===== config.mk =====
export PLATFORM = ihp-sg13g2
export DESIGN_NAME = chunked_add_sequencer
export DESIGN_NICKNAME = d
export VERILOG_FILES = /design/src/rtl/chunked_add_sequencer.sv
export SDC_FILE = /design/constraint.sdc
export NUM_CORES = 1
export LEC_CHECK = 0
export ABC_AREA = 1
export CAP_MARGIN = 20
export CORE_UTILIZATION = 60
export CTS_CLUSTER_DIAMETER = 150
export DETAILED_ROUTE_END_ITERATION = 12
export DONT_BUFFER_PORTS = 1
export PLACE_DENSITY = 0.91
export SYNTH_ARGS = -nofsm -noshare
export SYNTH_HDL_FRONTEND = slang
export SYNTH_SLANG_ARGS = --single-unit

===== constraint.sdc =====
create_clock -name clk -period 5.24 [get_ports clk]
set_input_delay 0.524 -clock clk [delete_from_list [all_inputs] [get_ports clk]]
set_output_delay 0.524 -clock clk [all_outputs]
set_load 0.02 [all_outputs]

===== src/rtl/chunked_add_sequencer.sv =====
// Multi-cycle add/subtract: one CHUNK-wide slice per cycle through a small ripple adder.
// Latency: out_valid rises NUMBITS/CHUNK cycles after the accept edge.
// Backpressure: in_ready only in IDLE; result and flags held until out_valid && out_ready.

// Purely combinational ripple-carry adder used for one slice.
// Latency: 0 cycles.
// Backpressure: none.
module ripple_carry_adder #(
    parameter int NUMBITS = 8
) (
    input  logic [NUMBITS-1:0] a,
    input  logic [NUMBITS-1:0] b,
    input  logic               carryin,
    output logic [NUMBITS-1:0] result,
    output logic               carryout
);

    always_comb begin
        logic c;
        c = carryin;
        result = '0;
        for (int i = 0; i < NUMBITS; i++) begin
            result[i] = a[i] ^ b[i] ^ c;
            c = (a[i] & b[i]) | (c & (a[i] ^ b[i]));
        end
        carryout = c;
    end

endmodule

module chunked_add_sequencer #(
    parameter int NUMBITS = 32,
    parameter int CHUNK   = 8
) (
    input  logic               clk,
    input  logic               rst_n,
    input  logic               in_valid,
    output logic               in_ready,
    input  logic [NUMBITS-1:0] in_a,
    input  logic [NUMBITS-1:0] in_b,
    input  logic               in_carry,
    input  logic               in_sub,
    output logic               out_valid,
    input  logic               out_ready,
    output logic [NUMBITS-1:0] result,
    output logic               carryout,
    output logic               overflow,
    output logic               zero
);

    localparam int N    = NUMBITS / CHUNK;
    localparam int IDXW = (N > 1) ? $clog2(N) : 1;

    localparam logic [1:0] IDLE = 2'd0;
    localparam logic [1:0] RUN  = 2'd1;
    localparam logic [1:0] DONE = 2'd2;

    logic [1:0]         state;
    logic [IDXW-1:0]    idx;
    logic               carry;
    logic [NUMBITS-1:0] a_reg;
    logic [NUMBITS-1:0] b_reg;

    logic [CHUNK-1:0]   slice_sum;
    logic               slice_co;
    logic [NUMBITS-1:0] next_result;
    logic               last_slice;

    ripple_carry_adder #(.NUMBITS(CHUNK)) u_slice_adder (
        .a        (a_reg[idx*CHUNK +: CHUNK]),
        .b        (b_reg[idx*CHUNK +: CHUNK]),
        .carryin  (carry),
        .result   (slice_sum),
        .carryout (slice_co)
    );

    assign in_ready   = (state == IDLE);
    assign last_slice = (idx == IDXW'(N - 1));

    // Full result as it will look after this cycle's slice is written back.
    always_comb begin
        next_result = result;
        next_result[idx*CHUNK +: CHUNK] = slice_sum;
    end

    always_ff @(posedge clk or negedge rst_n) begin
        if (!rst_n) begin
            state     <= IDLE;
            idx       <= '0;
            carry     <= 1'b0;
            a_reg     <= '0;
            b_reg     <= '0;
            result    <= '0;
            carryout  <= 1'b0;
            overflow  <= 1'b0;
            zero      <= 1'b0;
            out_valid <= 1'b0;
        end else begin
            case (state)
                IDLE: begin
                    if (in_valid) begin
                        a_reg    <= in_a;
                        b_reg    <= in_sub ? ~in_b : in_b;
                        carry    <= in_sub ? 1'b1 : in_carry;
                        idx      <= '0;
                        result   <= '0;
                        carryout <= 1'b0;
                        overflow <= 1'b0;
                        zero     <= 1'b0;
                        state    <= RUN;
                    end
                end
                RUN: begin
                    result <= next_result;
                    carry  <= slice_co;
                    idx    <= idx + IDXW'(1);
                    if (last_slice) begin
                        carryout  <= slice_co;
                        // Signed overflow: operands agree in sign, result does not.
                        overflow  <= (a_reg[NUMBITS-1] == b_reg[NUMBITS-1]) &&
                                     (slice_sum[CHUNK-1] != a_reg[NUMBITS-1]);
                        zero      <= ~|next_result;
                        out_valid <= 1'b1;
                        idx       <= '0;
                        state     <= DONE;
                    end
                end
                DONE: begin
                    if (out_ready) begin
                        out_valid <= 1'b0;
                        state     <= IDLE;
                    end
                end
                default: state <= IDLE;
            endcase
        end
    end

endmodule


===== ihp-sg13g2_excerpts/config.mk =====
# Some lines of ihp-sg13g2/config.mk
# A value set with ?= is a default, which the design's own settings replace.
export DONT_USE_CELLS += \
sg13g2_lgcp_1 \
sg13g2_sighold \
sg13g2_slgcp_1 \
sg13g2_dfrbp_2
export IO_PLACER_V ?= Metal2
export IO_PLACER_H ?= Metal3
export CORE_MARGIN ?= 17.5
export PLACE_DENSITY ?= 0.65
export MIN_ROUTING_LAYER    ?= Metal2
export MAX_ROUTING_LAYER    ?= Metal5

===== ihp-sg13g2_excerpts/tech.lef =====
# Some lines of ihp-sg13g2/lef/sg13g2_tech.lef
LAYER Metal1
  TYPE ROUTING ;
  DIRECTION HORIZONTAL ;
  PITCH 0.42 ;
  WIDTH 0.16 ;
END Metal1
LAYER Metal2
  TYPE ROUTING ;
  DIRECTION VERTICAL ;
  PITCH 0.48 ;
  WIDTH 0.20 ;
END Metal2
LAYER Metal3
  TYPE ROUTING ;
  DIRECTION HORIZONTAL ;
  PITCH 0.42 ;
  WIDTH 0.20 ;
END Metal3
LAYER Metal4
  TYPE ROUTING ;
  DIRECTION VERTICAL ;
  PITCH 0.48 ;
  WIDTH 0.20 ;
END Metal4
LAYER Metal5
  TYPE ROUTING ;
  DIRECTION HORIZONTAL ;
  PITCH 0.42 ;
  WIDTH 0.20 ;
END Metal5
# Some lines of ihp-sg13g2/lef/sg13g2_stdcell.lef
SITE CoreSite
  CLASS CORE ;
  SIZE 0.48 BY 3.78 ;
END CoreSite

===== ihp-sg13g2_excerpts/setRC.tcl =====
# Some lines of ihp-sg13g2/setRC.tcl
# Resistance in kohm and capacitance in pF, per um of wire. Final timing uses extracted values instead.
set_layer_rc -layer Metal2 -resistance 2.53519E-03 -capacitance 1.69121E-04
set_layer_rc -layer Metal3 -resistance 1.54329E-03 -capacitance 1.82832E-04
set_layer_rc -layer Metal4 -resistance 6.31424E-04 -capacitance 1.66454E-04
set_layer_rc -layer Metal5 -resistance 6.84051E-04 -capacitance 8.57431E-05
set_wire_rc -signal -resistance 2.07259E-03 -capacitance 1.73072E-04
set_wire_rc -clock -resistance 2.48603E-03 -capacitance 1.44812E-04

===== ihp-sg13g2_excerpts/cells.lib =====
/* Excerpt of the cell library that the flow read, with its values unchanged. Cells: for some kinds
   of gate, the type with the most total area after synthesis of run 1. It also covers part of the
   worst setup path after synthesis of run 1. Some of that path's arcs have their delay table, with
   only the index points near the path's slews and loads. Further tables are examples, with their
   first few index points only. Everything else is left out. */
/* ihp-sg13g2/lib/sg13g2_stdcell_typ_1p20V_25C.lib */
library (sg13g2_stdcell_typ_1p20V_25C) {
  delay_model : table_lookup;
  capacitive_load_unit (1,pf);
  leakage_power_unit : "1pW";
  time_unit : "1ns";
  voltage_unit : "1V";
  input_threshold_pct_fall : 50;
  input_threshold_pct_rise : 50;
  nom_temperature : 25;
  nom_voltage : 1.2;
  output_threshold_pct_fall : 50;
  output_threshold_pct_rise : 50;
  slew_lower_threshold_pct_fall : 20;
  slew_lower_threshold_pct_rise : 20;
  slew_upper_threshold_pct_fall : 80;
  slew_upper_threshold_pct_rise : 80;
  operating_conditions (sg13g2_stdcell_typ_1p20V_25C) {
    process : 1;
    temperature : 25;
    voltage : 1.2;
  }
  power_lut_template (POWER_7x7ds1) {
    variable_1 : input_transition_time;
    variable_2 : total_output_net_capacitance;
  }
  lu_table_template (TIMING_DELAY_7x7ds1) {
    variable_1 : input_net_transition;
    variable_2 : total_output_net_capacitance;
  }
  power_lut_template (passive_POWER_7x1ds1) {
    variable_1 : input_transition_time;
  }
  cell (sg13g2_buf_16) {
    area : 45.36;
    pin (X) {
      direction : "output";
      function : "A";
      timing () {
        related_pin : "A";
        timing_sense : positive_unate;
        timing_type : combinational;
        cell_rise (TIMING_DELAY_7x7ds1) {
          index_1 ("0.0186, 0.0966");
          index_2 ("0.001, 0.3744, 0.624");
          values ( \
            "0.0559696, 0.129942, 0.174003", \
            "0.09361, 0.168776, 0.212744" \
          );
        }
      }
    }
    pin (A) {
      direction : "input";
      capacitance : 0.0170499;
    }
  }
  cell (sg13g2_dfrbpq_1) {
    area : 48.9888;
    cell_leakage_power : 510.516;
    pin (Q) {
      direction : "output";
      function : "IQ";
      timing () {
        related_pin : "CLK";
        timing_sense : non_unate;
        timing_type : rising_edge;
        cell_rise (TIMING_DELAY_7x7ds1) {
          index_1 ("0.0186, 0.0966");
          index_2 ("0.001, 0.0234, 0.039");
          values ( \
            "0.156312, 0.221556, 0.264872", \
            "0.193883, 0.259702, 0.303134" \
          );
        }
      }
    }
    pin (CLK) {
      direction : "input";
      capacitance : 0.00276968;
      internal_power () {
        rise_power (passive_POWER_7x1ds1) {
          index_1 ("0.0186, 0.0966, 0.174");
          values ( \
            "0.0110468, 0.0106605, 0.0106869" \
          );
        }
      }
    }
    pin (D) {
      direction : "input";
      capacitance : 0.00141962;
    }
    pin (RESET_B) {
      direction : "input";
      capacitance : 0.00508666;
    }
    ff (IQ,IQN) {
      clear : "RESET_B'";
      clocked_on : "CLK";
      next_state : "D";
    }
  }
  cell (sg13g2_inv_8) {
    area : 18.144;
    pin (Y) {
      direction : "output";
      function : "!(A)";
      timing () {
        related_pin : "A";
        timing_sense : negative_unate;
        timing_type : combinational;
        cell_fall (TIMING_DELAY_7x7ds1) {
          index_1 ("0.0186, 0.0966, 0.174");
          index_2 ("0.001, 0.1872");
          values ( \
            "0.0159371, 0.0723144", \
            "0.0310848, 0.117886", \
            "0.0387197, 0.151832" \
          );
        }
      }
    }
    pin (A) {
      direction : "input";
      capacitance : 0.0224507;
    }
  }
  cell (sg13g2_mux2_1) {
    area : 18.144;
    cell_leakage_power : 246.339;
    pin (X) {
      direction : "output";
      function : "(!S*A0)+(S*A1)";
    }
    pin (A0) {
      direction : "input";
      capacitance : 0.00278055;
    }
    pin (A1) {
      direction : "input";
      capacitance : 0.00288461;
    }
    pin (S) {
      direction : "input";
      capacitance : 0.00505031;
    }
  }
  cell (sg13g2_nand2_1) {
    area : 7.2576;
    cell_leakage_power : 81.2456;
    pin (Y) {
      direction : "output";
      function : "!(A*B)";
      timing () {
        related_pin : "A";
        timing_sense : negative_unate;
        timing_type : combinational;
        cell_rise (TIMING_DELAY_7x7ds1) {
          index_1 ("0.0186, 0.0966");
          index_2 ("0.001, 0.0234");
          values ( \
            "0.022718, 0.0868603", \
            "0.0437056, 0.129513" \
          );
        }
      }
      internal_power () {
        related_pin : "B";
        rise_power (POWER_7x7ds1) {
          index_1 ("0.0186, 0.0966");
          index_2 ("0.001, 0.0234");
          values ( \
            "0.00191815, 0.00206323", \
            "0.00176814, 0.00192937" \
          );
        }
      }
    }
    pin (A) {
      direction : "input";
      capacitance : 0.00288593;
    }
    pin (B) {
      direction : "input";
      capacitance : 0.00297812;
    }
  }
  cell (sg13g2_nand2_2) {
    area : 10.8864;
    pin (Y) {
      direction : "output";
      function : "!(A*B)";
      timing () {
        related_pin : "A";
        timing_sense : negative_unate;
        timing_type : combinational;
        cell_fall (TIMING_DELAY_7x7ds1) {
          index_1 ("0.0186, 0.0966, 0.174, 0.3294");
          index_2 ("0.001, 0.0468");
          values ( \
            "0.027759, 0.128487", \
            "0.0486642, 0.169885", \
            "0.0604594, 0.205843", \
            "0.0763355, 0.262417" \
          );
        }
      }
    }
    pin (A) {
      direction : "input";
      capacitance : 0.00559162;
    }
    pin (B) {
      direction : "input";
      capacitance : 0.00571313;
    }
  }
  cell (sg13g2_nor2_1) {
    area : 7.2576;
    pin (Y) {
      direction : "output";
      function : "!(A+B)";
      timing () {
        related_pin : "B";
        timing_sense : negative_unate;
        timing_type : combinational;
        cell_fall (TIMING_DELAY_7x7ds1) {
          index_1 ("0.0186, 0.0966, 0.174");
          index_2 ("0.001, 0.0234, 0.039");
          values ( \
            "0.0219387, 0.0737406, 0.108211", \
            "0.0431965, 0.119781, 0.157191", \
            "0.0545436, 0.154157, 0.198188" \
          );
        }
      }
    }
    pin (A) {
      direction : "input";
      capacitance : 0.00304068;
    }
    pin (B) {
      direction : "input";
      capacitance : 0.00291906;
    }
  }
  cell (sg13g2_o21ai_1) {
    area : 9.072;
    cell_leakage_power : 126.64;
    pin (Y) {
      direction : "output";
      function : "!((A1+A2)*B1)";
      timing () {
        related_pin : "A1";
        timing_sense : negative_unate;
        timing_type : combinational;
        cell_rise (TIMING_DELAY_7x7ds1) {
          index_1 ("0.0186, 0.0966");
          index_2 ("0.001, 0.0234");
          values ( \
            "0.0668415, 0.223627", \
            "0.0953483, 0.256032" \
          );
        }
      }
    }
    pin (A1) {
      direction : "input";
      capacitance : 0.00337155;
    }
    pin (A2) {
      direction : "input";
      capacitance : 0.0033406;
    }
    pin (B1) {
      direction : "input";
      capacitance : 0.00320963;
    }
  }
  cell (sg13g2_xnor2_1) {
    area : 14.5152;
    cell_leakage_power : 194.767;
    pin (Y) {
      direction : "output";
      function : "!(A^B)";
    }
    pin (A) {
      direction : "input";
      capacitance : 0.00562179;
    }
    pin (B) {
      direction : "input";
      capacitance : 0.00508831;
    }
  }
}

---- The excerpt's cells in the synthesized netlist of run 1 ----
cells by type
  library cell      count  area (sq um)
  dfrbpq_1          105    5,143.8
  nand2_1           127    921.7
  o21ai_1           79     716.7
  mux2_1            30     544.3
  xnor2_1           36     522.5
  nor2_1            45     326.6
  nand2_2           24     261.3
  buf_16            2      90.7
  inv_8             2      36.3
  other types (18)  173    1,499.8
  all cells         623    10,063.8

---- Slew, load and delay along the worst setup path after synthesis of run 1 ----
Ideal clock, no wire load.
start of the path
  path type ............................... reg-to-reg
  clock arrival at the launching flip-flop .. 0.0000 ns
arcs
  library cell      pins    edges       slew at the input (ns)  fanout  output load (pF)  cell delay (ns)
  dfrbpq_1          CLK->Q  rise->rise  0.0000                  1       0.0173            0.1948
  buf_16            A->X    rise->rise  0.0798                  10      0.0582            0.0970
  inv_8             A->Y    rise->fall  0.0310                  4       0.0140            0.0226
  nor2_2            B->Y    fall->rise  0.0140                  1       0.0087            0.0531
  buf_8             A->X    rise->rise  0.0541                  9       0.0295            0.0843
  nand2_2           A->Y    rise->fall  0.0297                  1       0.0031            0.0355
  o21ai_1           B1->Y   fall->rise  0.0250                  2       0.0059            0.0455
  nor2_1            B->Y    rise->fall  0.0996                  1       0.0028            0.0500
  nand2_1           A->Y    fall->rise  0.0360                  1       0.0060            0.0426
  nand2_2           B->Y    rise->fall  0.0406                  2       0.0089            0.0580
  o21ai_1           A1->Y   fall->rise  0.0417                  2       0.0108            0.1444
  nand2_2           A->Y    rise->fall  0.1438                  1       0.0055            0.0692
  [... 3 more ...]  n/a     n/a         n/a                     n/a     n/a               n/a
  nand2_2           A->Y    rise->fall  0.0409                  2       0.0083            0.0508
  nand2_2           A->Y    fall->rise  0.0485                  1       0.0057            0.0353
  nand2_2           A->Y    rise->fall  0.0337                  3       0.0112            0.0551
  nand2_2           A->Y    fall->rise  0.0534                  1       0.0057            0.0366
  nand2_2           A->Y    rise->fall  0.0339                  6       0.0171            0.0686
  nand2_1           A->Y    fall->rise  0.0695                  1       0.0057            0.0528
  nand2_2           A->Y    rise->fall  0.0431                  6       0.0166            0.0709
  nand3_1           A->Y    fall->rise  0.0684                  1       0.0057            0.0566
  nand2_2           A->Y    rise->fall  0.0631                  2       0.0087            0.0586
  nor2_2            A->Y    fall->rise  0.0458                  1       0.0031            0.0540
  nand3_1           C->Y    rise->fall  0.0360                  1       0.0028            0.0741
  nand2_1           A->Y    fall->rise  0.0533                  1       0.0014            0.0334
at the end point
  arrival time ............................ 1.6738 ns
  data required time ...................... 5.1223 ns
  slack ................................... 3.4485 ns

==> results.py, run 1 <==
metrics = {
    "placed_design": {
        "number_of_buffer_cells_added_on_primary_ports": 0,
        "placed_cell_area_um2": 9980,
        "place.detailed.instances": 629,
        "dpl.hpwl_um": 15300,
        "gp_congestion": 0.504,
    },
    "clock_tree": {
        "cts_sinks": 105,
        "number_of_hold_repair_buffers_added_at_the_cts_stage": 0,
        "tritoncts": "built",
        "cts-htree-levels": 4,
        "post_cts.repair.setup_buffers": 0,
        "clock_latency_ns": 0.34,
        "cts.clk_slew.worst_paths_ns": 0.04,
        "clk_path_buf_depth": 2,
        "cts_inserted_buffers": 17,
        "cts_repair_resize_count": 0,
        "clk_root_buffer_cell": "buf_4",
    },
    "routing": {
        "route.antenna.remaining_nets": 0,
        "drt_pass1_iterations": 7,
        "vias_per_cell": 6.85,
        "drc": 0,
        "via_count": 4476,
        "drt_first_iter_violations": 373,
        "wl_per_cell_um": 30.6,
        "routed_wl_um": 20000,
    },
    "sta": {
        "setup_tns_ns": 0,
        "slew_violations": 0,
        "hold_viol": 0,
        "maxClockFrequency_ghz": 0.377,
        "rsz0062_at_grt": "no",
        "timing.slew.headroom_pct": 85.3,
        "drv_fanout": 1,
        "finalHoldWorstSlack_ns": 0.268,
        "min_period_ns": 2.65,
        "period_share_pct": 50.7,
        "setup-violations-final": 0,
        "timing_worst_slew_pin_value_ns": 0.369,
        "fin_skew_ns": 0.00717,
    },
    "die": {
        "design.die.area_um2": 27100,
        "num_rows": 33,
        "die_y_um": 165,
        "io-pin-count": 107,
        "die_w_um": 165,
        "floorplan.core_area_um2": 16100,
        "initial_core_utilization_pct": 62.5,
        "tap-cell-count": 0,
    },
    "critical_path": {
        "critical_path.reg2reg.startpoint": "idx[0]",
        "required_ns": 5.46,
        "worstSetupStartpoint": "idx[0]",
        "endpoint_kind": "flip-flop",
        "regToRegEndpoint": "zero",
        "cp.arrival_ns": 2.88,
        "r2r_slack_ns": 2.59,
        "critPathMostFrequentCell": "nand2_2",
        "timing.reg2reg.worst_path_depth": 26,
        "timing.critical_path.fanout_max": 8,
        "worst_setup_path_start_kind": "flip-flop",
        "critical-path-max-stage-delay_ns": 0.23,
        "worst_path_max_delay_cell": "dfrbpq_1",
        "worst-setup-path-type": "flip-flop to flip-flop",
    },
    "global_routing": {
        "initial_antenna_violation_count": 0,
        "total_congestion_overflow": 0,
        "grt_pass1_vias": 4344,
        "metal4_global_route_usage_pct": 0.524,
        "largest_net_degree_at_the_start_of_global_routing": 106,
        "grt_pass1_wl_um": 30700,
        "global_route.peak_usage_layer": "Metal2",
        "global_route.usage.metal2_pct": 26.6,
        "groute.usage.overall_pct": 10.2,
        "metal3_usage_grt_pct": 15.0,
    },
    "yosys": {
        "synth-warning-count": 1,
        "syn_inst": 623,
        "postSynthRegisterBits": 105,
        "synth_area_um2": 10100,
        "yosysSeqAreaShare_pct": 51.1,
        "postSynthNetCount": 693,
        "avgSynthCellArea_um2": 16.2,
        "yosysUniqueCellTypes": 27,
    },
    "hold_path": {
        "worstHoldPathCells": 1,
        "timing.hold.worst.class": "primary input to flip-flop",
        "hold_path_startpoint": "out_ready",
        "min_delay_worst_endpoint": "state[1]",
    },
    "final_layout": {
        "post-route-cell-area_um2": 10400,
        "final-instance-count-excl-fill": 653,
        "diodes": 0,
        "post_route_cells_drive_above_1_share_pct": 8.27,
        "final_net_count": 718,
        "flow.area_growth_from_synthesis_pct": 3.44,
    },
    "status": {
        "failed_checks": "max-fanout violations",
        "status": "finished with violations",
    },
    "run": {
        "cap_viol_max_count": 0,
    },
}
[final cells by class]
class	count	area, um2
Sequential cell	105	5140
Timing Repair Buffer	40	290
Clock buffer	17	392
Inverter	48	290
Clock inverter	7	38.1
Multi-Input combinational cell	436	4260
Fill cell	763	5700
[stage by stage]
step                      setup WS (ns)  util, %
after floorplan                    3.45        -
after global placement             2.80     62.0
after detailed placement           2.67     62.0
after CTS                          2.64     64.6
after global routing               2.35     64.6
final                              2.59     64.6
[how the worst max path moves through the flow]
stage,end,slack [ns],depth (start not counted)
finish,zero,2.59,26
global placement,zero,2.80,26
floorplan,zero,3.45,26
CTS,zero,2.64,21
global route,zero,2.35,21
detailed placement,zero,2.67,26
[cells in the final DEF, fill, tap and decap left out, types with 7 or more instances in the layout]
master	netlist	routed
nor2_1	45	45
nand2_2	24	24
xor2_1	7	7
nand3_1	28	28
nand2_1	127	127
buf_1	28	40
mux2_1	30	30
buf_8	3	16
dfrbpq_1	105	105
nor2_2	8	8
a21oi_1	24	24
xnor2_1	36	36
a22oi_1	18	18
o21ai_1	79	79
inv_1	44	51
[metal layers]
layer,up-vias,wire length [um]
Metal1,2169,-
Metal2,2092,10000
Metal3,212,8540
Metal4,3,1370
Metal5,-,24
[synthesized netlist by cell type, drive strengths merged]
master | n | area share (%)
xnor2 | 36 | 5.2
nor3 | 1 | 0.090
nand2 | 151 | 12
and2 | 1 | 0.090
a22oi | 18 | 1.9
a21o | 2 | 0.25
o21ai | 79 | 7.1
nor2b | 2 | 0.18
buf | 34 | 3.7
inv | 48 | 2.9
mux2 | 30 | 5.4
nor4 | 1 | 0.11
nand2b | 1 | 0.090
dfrbpq | 105 | 51
nor2 | 53 | 4.1
nand4 | 1 | 0.11
a21oi | 25 | 2.3
xor2 | 7 | 1.0
nand3 | 28 | 2.5
[critical path, delay by kind of cell (launching register included)]
kind | cells | cell delay [ns]
compound gates | 2 | 0.19
simple gates | 20 | 1.49
flops | 1 | 0.23
buf+inv | 4 | 0.63
[cells by family after synthesis]
| kind of cell | count (synthesis) | share of synthesized area, % |
|---|---|---|
| and+or+nand+nor | 239 | 19.1 |
| AOI/OAI and AO/OA | 124 | 11.6 |
| DFF | 105 | 51.1 |
| buffers and inverters | 82 | 6.60 |
| xor gates and xnor gates | 43 | 6.20 |
| muxes | 30 | 5.41 |
Power of run 1 is not shown: default switching activity piles up to over one toggle a cycle in this logic, so the estimate is an artifact.
==> run 2, diff against run 1 <==
CORE_UTILIZATION = 56   (was 60)
PLACE_DENSITY = 0.89   (was 0.91)
clock period = 2.3 ns   (was 5.24 ns; I/O delays follow)
==> run 2 against run 1 <==
Effect of this change:
- cell count increased by 6.1%
- non-clock buffer count increased by 40
- core utilization decreased by 2.5 points
- the flow finishes with violations (negative hold slack, max-fanout violations)
- die area increased by 5.6%
- largest cell class unchanged
- via count increased by 5.2%
- worst hold slack got worse by 0.27 ns
- register-to-register slack got worse by 2.5 ns
==> results.py, run 2 (synthesis results as in run 1) <==
metrics = {
    "critical_path": {
        "worstSetupEndpoint": "zero",
        "worstSetupStartpoint": "idx[1]",
        "endpoint_kind": "flip-flop",
        "worst_setup_path_start_kind": "flip-flop",
        "r2r_slack_ns": 0.07,
        "timing.critical_path.fanout_max": 7,
        "worst-setup-path-type": "flip-flop to flip-flop",
        "cp.arrival_ns": 2.45,
        "regToRegEndpoint": "zero",
        "critical_path.reg2reg.startpoint": "idx[1]",
        "timing.reg2reg.worst_path_depth": 20,
        "required_ns": 2.52,
    },
    "final_layout": {
        "flow.area_growth_from_synthesis_pct": 9.07,
        "post-route-cell-area_um2": 11000,
        "final-instance-count-excl-fill": 693,
        "post_route_cells_drive_above_1_share_pct": 10.4,
        "final_common_cell": "nand2_1",
        "diodes": 0,
        "final_net_count": 758,
        "most-common-layout-cells": "nand2_1, dfrbpq_1, o21ai_1",
    },
    "placed_design": {
        "gp_congestion": 0.511,
        "dpl.hpwl_um": 15200,
        "number_of_buffer_cells_added_on_primary_ports": 0,
        "place.detailed.instances": 634,
        "placed_cell_area_um2": 10000,
    },
    "sta": {
        "setup-violations-final": 0,
        "timing_worst_slew_pin_value_ns": 0.374,
        "slew_violations": 0,
        "min_period_ns": 2.23,
        "setup_tns_ns": 0,
        "timing.slew.headroom_pct": 85.1,
        "fin_skew_ns": 0.00400,
        "period_share_pct": 97.1,
        "hold_viol": 1,
        "maxClockFrequency_ghz": 0.448,
        "finalHoldWorstSlack_ns": -0.00000205,
        "drv_fanout": 1,
    },
    "clock_tree": {
        "tritoncts": "built",
        "cts_inserted_buffers": 17,
        "clock_latency_ns": 0.34,
        "clk_root_buffer_cell": "buf_4",
        "clk_path_buf_depth": 2,
        "cts_sinks": 105,
        "cts-htree-levels": 4,
        "cts.clk_slew.worst_paths_ns": 0.04,
    },
    "routing": {
        "via_count": 4708,
        "wl_per_cell_um": 30.0,
        "vias_per_cell": 6.79,
        "drt_first_iter_violations": 419,
        "drt_pass1_iterations": 5,
        "drc": 0,
        "route.antenna.remaining_nets": 0,
        "routed_wl_um": 20800,
    },
    "die": {
        "num_rows": 35,
        "die_y_um": 169,
        "die_w_um": 169,
        "io-pin-count": 107,
        "floorplan.core_area_um2": 17700,
        "tap-cell-count": 0,
        "design.die.area_um2": 28600,
        "initial_core_utilization_pct": 57.0,
    },
    "status": {
        "failed_checks": "negative hold slack, max-fanout violations",
        "status": "finished with violations",
    },
    "global_routing": {
        "grt_pass1_vias": 4541,
        "total_congestion_overflow": 0,
        "groute.usage.overall_pct": 9.59,
        "grt_pass1_wl_um": 30900,
        "largest_net_degree_at_the_start_of_global_routing": 106,
        "initial_antenna_violation_count": 0,
    },
    "hold_path": {
        "timing.hold.worst.class": "primary input to async pin",
    },
    "run": {
        "cap_viol_max_count": 0,
    },
}
## run 2: what timing repair did
item / in CTS / in global routing
hold buffers: 1 / 21
endpoints found under the setup margin: 1 / 8
cloned: 0 / 0
pin swaps: 0 / 12
setup buffers: 0 / 13
gates resized for setup: 1 / 16
hold endpoints to repair: 1 / 21
## run 2: final cells by class
type | count | area (um2)
Clock buffer | 17 | 392
Fill cell | 832 | 6680
Clock inverter | 7 | 38.1
Inverter | 48 | 292
Timing Repair Buffer | 80 | 813
Multi-Input combinational cell | 436 | 4290
Sequential cell | 105 | 5150
## run 2: worst max-delay path, stage by stage, from the launching register on
cell and delay, ns:
dfrbpq_2 0.25, buf_1 0.10, nand2_2 0.06, inv_2 0.06, buf_1 0.13, a22oi_1 0.11
nand3_1 0.23, xor2_1 0.18, nand2_2 0.07, nand2_2 0.06, nand2_2 0.04, nand2_2 0.05
nand2_2 0.05, nand2_2 0.05, nand2_2 0.06, nand3_1 0.19, nand3_1 0.11, nand2_2 0.08
nor2_2 0.08, nand3_1 0.10, nand2_1 0.04
## run 2: worst min-delay path by stage
| stage | slack (ns) | cells past startpoint | from | endpoint |
|---|---|---|---|---|
| floorplan | 0.27 | 2 | b_reg[17] | b_reg[17] |
| global placement | 0.28 | 2 | b_reg[23] | b_reg[23] |
| detailed placement | 0.28 | 2 | b_reg[25] | b_reg[25] |
| CTS | 0.004 | 1 | in_a[21] | a_reg[21] |
| global route | -0.009 | 1 | in_a[26] | a_reg[26] |
| finish | -0.000002 | 0 | rst_n | result[8] |
## run 2: through the flow
stage               util (%)  setup WS, ns  hold slack (ns)
floorplan                  -         0.509            0.267
global placement        56.7         0.185            0.280
detailed placement      56.7        0.0518            0.285
CTS                     59.3        0.0235          0.00386
global route            62.2       -0.0791         -0.00870
finish                  62.2        0.0658      -0.00000205
## run 2: metal layers
layer   track usage (%)  routed length (um)  up-vias
Metal3             14.3                8660      238
Metal1                -                   -     2258
Metal2             24.5               10500     2208
Metal4            0.782                1610        4
Metal5                0                  50        -
Power of run 2 is left out for the same reason.
==> run 3, diff against run 2 <==
CORE_UTILIZATION = 60   (was 56)
PLACE_DENSITY = 0.91   (was 0.89)
clock period = 2.36 ns   (was 2.3 ns; I/O delays follow)
==> run 3 against run 2 <==
Effect of this change:
- the flow finishes with violations (max-fanout violations)
- sequential share of layout area shrank 0.14 points
- count of clock-buffer cells in the layout stayed put
- register-to-register slack worse by 0.03 ns
- maximum frequency fell by 3.9%
- sequential cell count unchanged
- largest cell class unchanged
==> results.py, run 3 (synthesis results as in run 1) <==
metrics = {
    "clock_tree": {
        "clk_path_buf_depth": 2,
        "cts_inserted_buffers": 17,
        "cts-htree-levels": 4,
        "clock_latency_ns": 0.35,
        "cts_sinks": 105,
        "cts.clk_slew.worst_paths_ns": 0.04,
        "clk_root_buffer_cell": "buf_4",
        "tritoncts": "built",
    },
    "status": {
        "failed_checks": "max-fanout violations",
        "status": "finished with violations",
    },
    "sta": {
        "maxClockFrequency_ghz": 0.430,
        "drv_fanout": 1,
        "timing.slew.headroom_pct": 86.7,
        "period_share_pct": 98.5,
        "slew_violations": 0,
        "setup-violations-final": 0,
        "min_period_ns": 2.32,
        "hold_viol": 0,
        "fin_skew_ns": 0.0118,
        "timing_worst_slew_pin_value_ns": 0.333,
    },
    "critical_path": {
        "cp.arrival_ns": 2.54,
        "required_ns": 2.58,
        "endpoint_kind": "flip-flop",
        "worst_setup_path_start_kind": "flip-flop",
        "worst-setup-path-type": "flip-flop to flip-flop",
        "timing.critical_path.fanout_max": 7,
    },
    "global_routing": {
        "initial_antenna_violation_count": 0,
        "largest_net_degree_at_the_start_of_global_routing": 106,
        "grt_pass1_wl_um": 30900,
        "grt_pass1_vias": 4412,
        "groute.usage.overall_pct": 10.2,
        "total_congestion_overflow": 0,
    },
    "routing": {
        "route.antenna.remaining_nets": 0,
        "wl_metal2_um": 10900,
        "vias_per_cell": 6.88,
        "routed-wl-metal3_um": 8990,
        "routed-wl-metal4_um": 1790,
        "drc": 0,
        "drt_first_iter_violations": 377,
        "via_count": 4780,
        "wl_per_cell_um": 31.3,
        "drt_pass1_iterations": 4,
        "routed_wl_um": 21800,
    },
    "die": {
        "initial_core_utilization_pct": 62.5,
        "die_y_um": 165,
        "num_rows": 33,
        "tap-cell-count": 0,
        "design.die.area_um2": 27100,
        "die_w_um": 165,
        "floorplan.core_area_um2": 16100,
        "io-pin-count": 107,
    },
    "final_layout": {
        "final_net_count": 760,
        "fillers": 701,
        "diodes": 0,
        "flow.area_growth_from_synthesis_pct": 9.39,
        "most-common-layout-cells": "nand2_1, dfrbpq_1, o21ai_1",
        "final_common_cell": "nand2_1",
        "post_route_cells_drive_above_1_share_pct": 8.78,
        "final_core_utilization_pct": 68.4,
    },
    "placed_design": {
        "number_of_buffer_cells_added_on_primary_ports": 0,
        "gp_congestion": 0.521,
        "dpl.hpwl_um": 15300,
    },
    "run": {
        "cap_viol_max_count": 0,
    },
    "hold_path": {
        "timing.hold.worst.class": "primary input to async pin",
    },
}
## run 3: cell types whose count changed in the layout (fill, tap and decap cells not counted)
cell	before	now
a21oi_1	19	24
a21oi_2	6	1
buf_1	51	46
buf_4	2	1
buf_8	17	16
dlygate4sd3_1	22	31
inv_1	50	51
inv_2	3	2
nand2_1	126	127
nand2_2	25	24
nor2_1	43	45
nor2_2	10	8
## run 3: metal layers
layer	part of all wire, %	up-vias	GRT usage [%]
Metal4	8.2	8	0.169
Metal5	0.23	-	0
Metal1	-	2255	-
Metal3	41	277	15.1
Metal2	50	2240	26.8
## run 3: worst paths after layout
path                           from   endpoint  slack, ns  cells past startpoint
min                           rst_n  b_reg[26]      0.001                      0
min reg2reg                b_reg[6]   b_reg[6]       0.30                      2
min in group clk           in_a[31]  a_reg[31]       0.03                      1
max reg2reg                  idx[0]       zero       0.04                     24
max                          idx[0]       zero       0.04                     24
max in group asynchronous     rst_n  result[8]       2.29                      0
## run 3: critical path: stages (launching register included)
cell,delay [ns]
dfrbpq_2,0.25
buf_1,0.14
nor2_2,0.17
nand2_2,0.07
o21ai_1,0.07
inv_1,0.08
nand2_2,0.04
nand2_2,0.07
nand2_2,0.06
o21ai_1,0.12
nand2_2,0.06
nand2_2,0.07
nand2_2,0.04
nand2_2,0.07
nand2_2,0.05
nand2_2,0.05
nand2_2,0.05
nand3_1,0.19
nand3_1,0.10
nand2_1,0.09
nor2_1,0.09
nand2_1,0.06
nor2_1,0.07
nand3_1,0.08
nand2_1,0.04
## run 3: metrics by stage
step	instances	setup slack, ns	setup TNS (ns)	hold slack, ns	cell area, um2
CTS	664	0.101	0	0.00316	10500
global route	695	-0.102	-0.192	-0.00388	11000
finish	695	0.0361	0	0.00112	11000
detailed placement	638	0.118	0	0.286	10000
floorplan	623	0.569	0	0.267	10100
global placement	638	0.273	0	0.282	10000
## run 3: layout make-up
type / count / area (um2) / share of cell area, %
timing repair buffer: 82 / 885 / 8.04
inverter: 48 / 290 / 2.64
clock buffer: 17 / 392 / 3.56
sequential: 105 / 5150 / 46.8
multi-input combinational: 436 / 4260 / 38.7
clock inverter: 7 / 38.1 / 0.346
## run 3: what timing repair did
item	in CTS	in global routing
setup endpoints to repair	0	6
endpoints found under the hold margin	2	29
hold buffers	2	29
resized for setup	0	5
setup buffers	0	2
Power of run 3 is left out for the same reason.
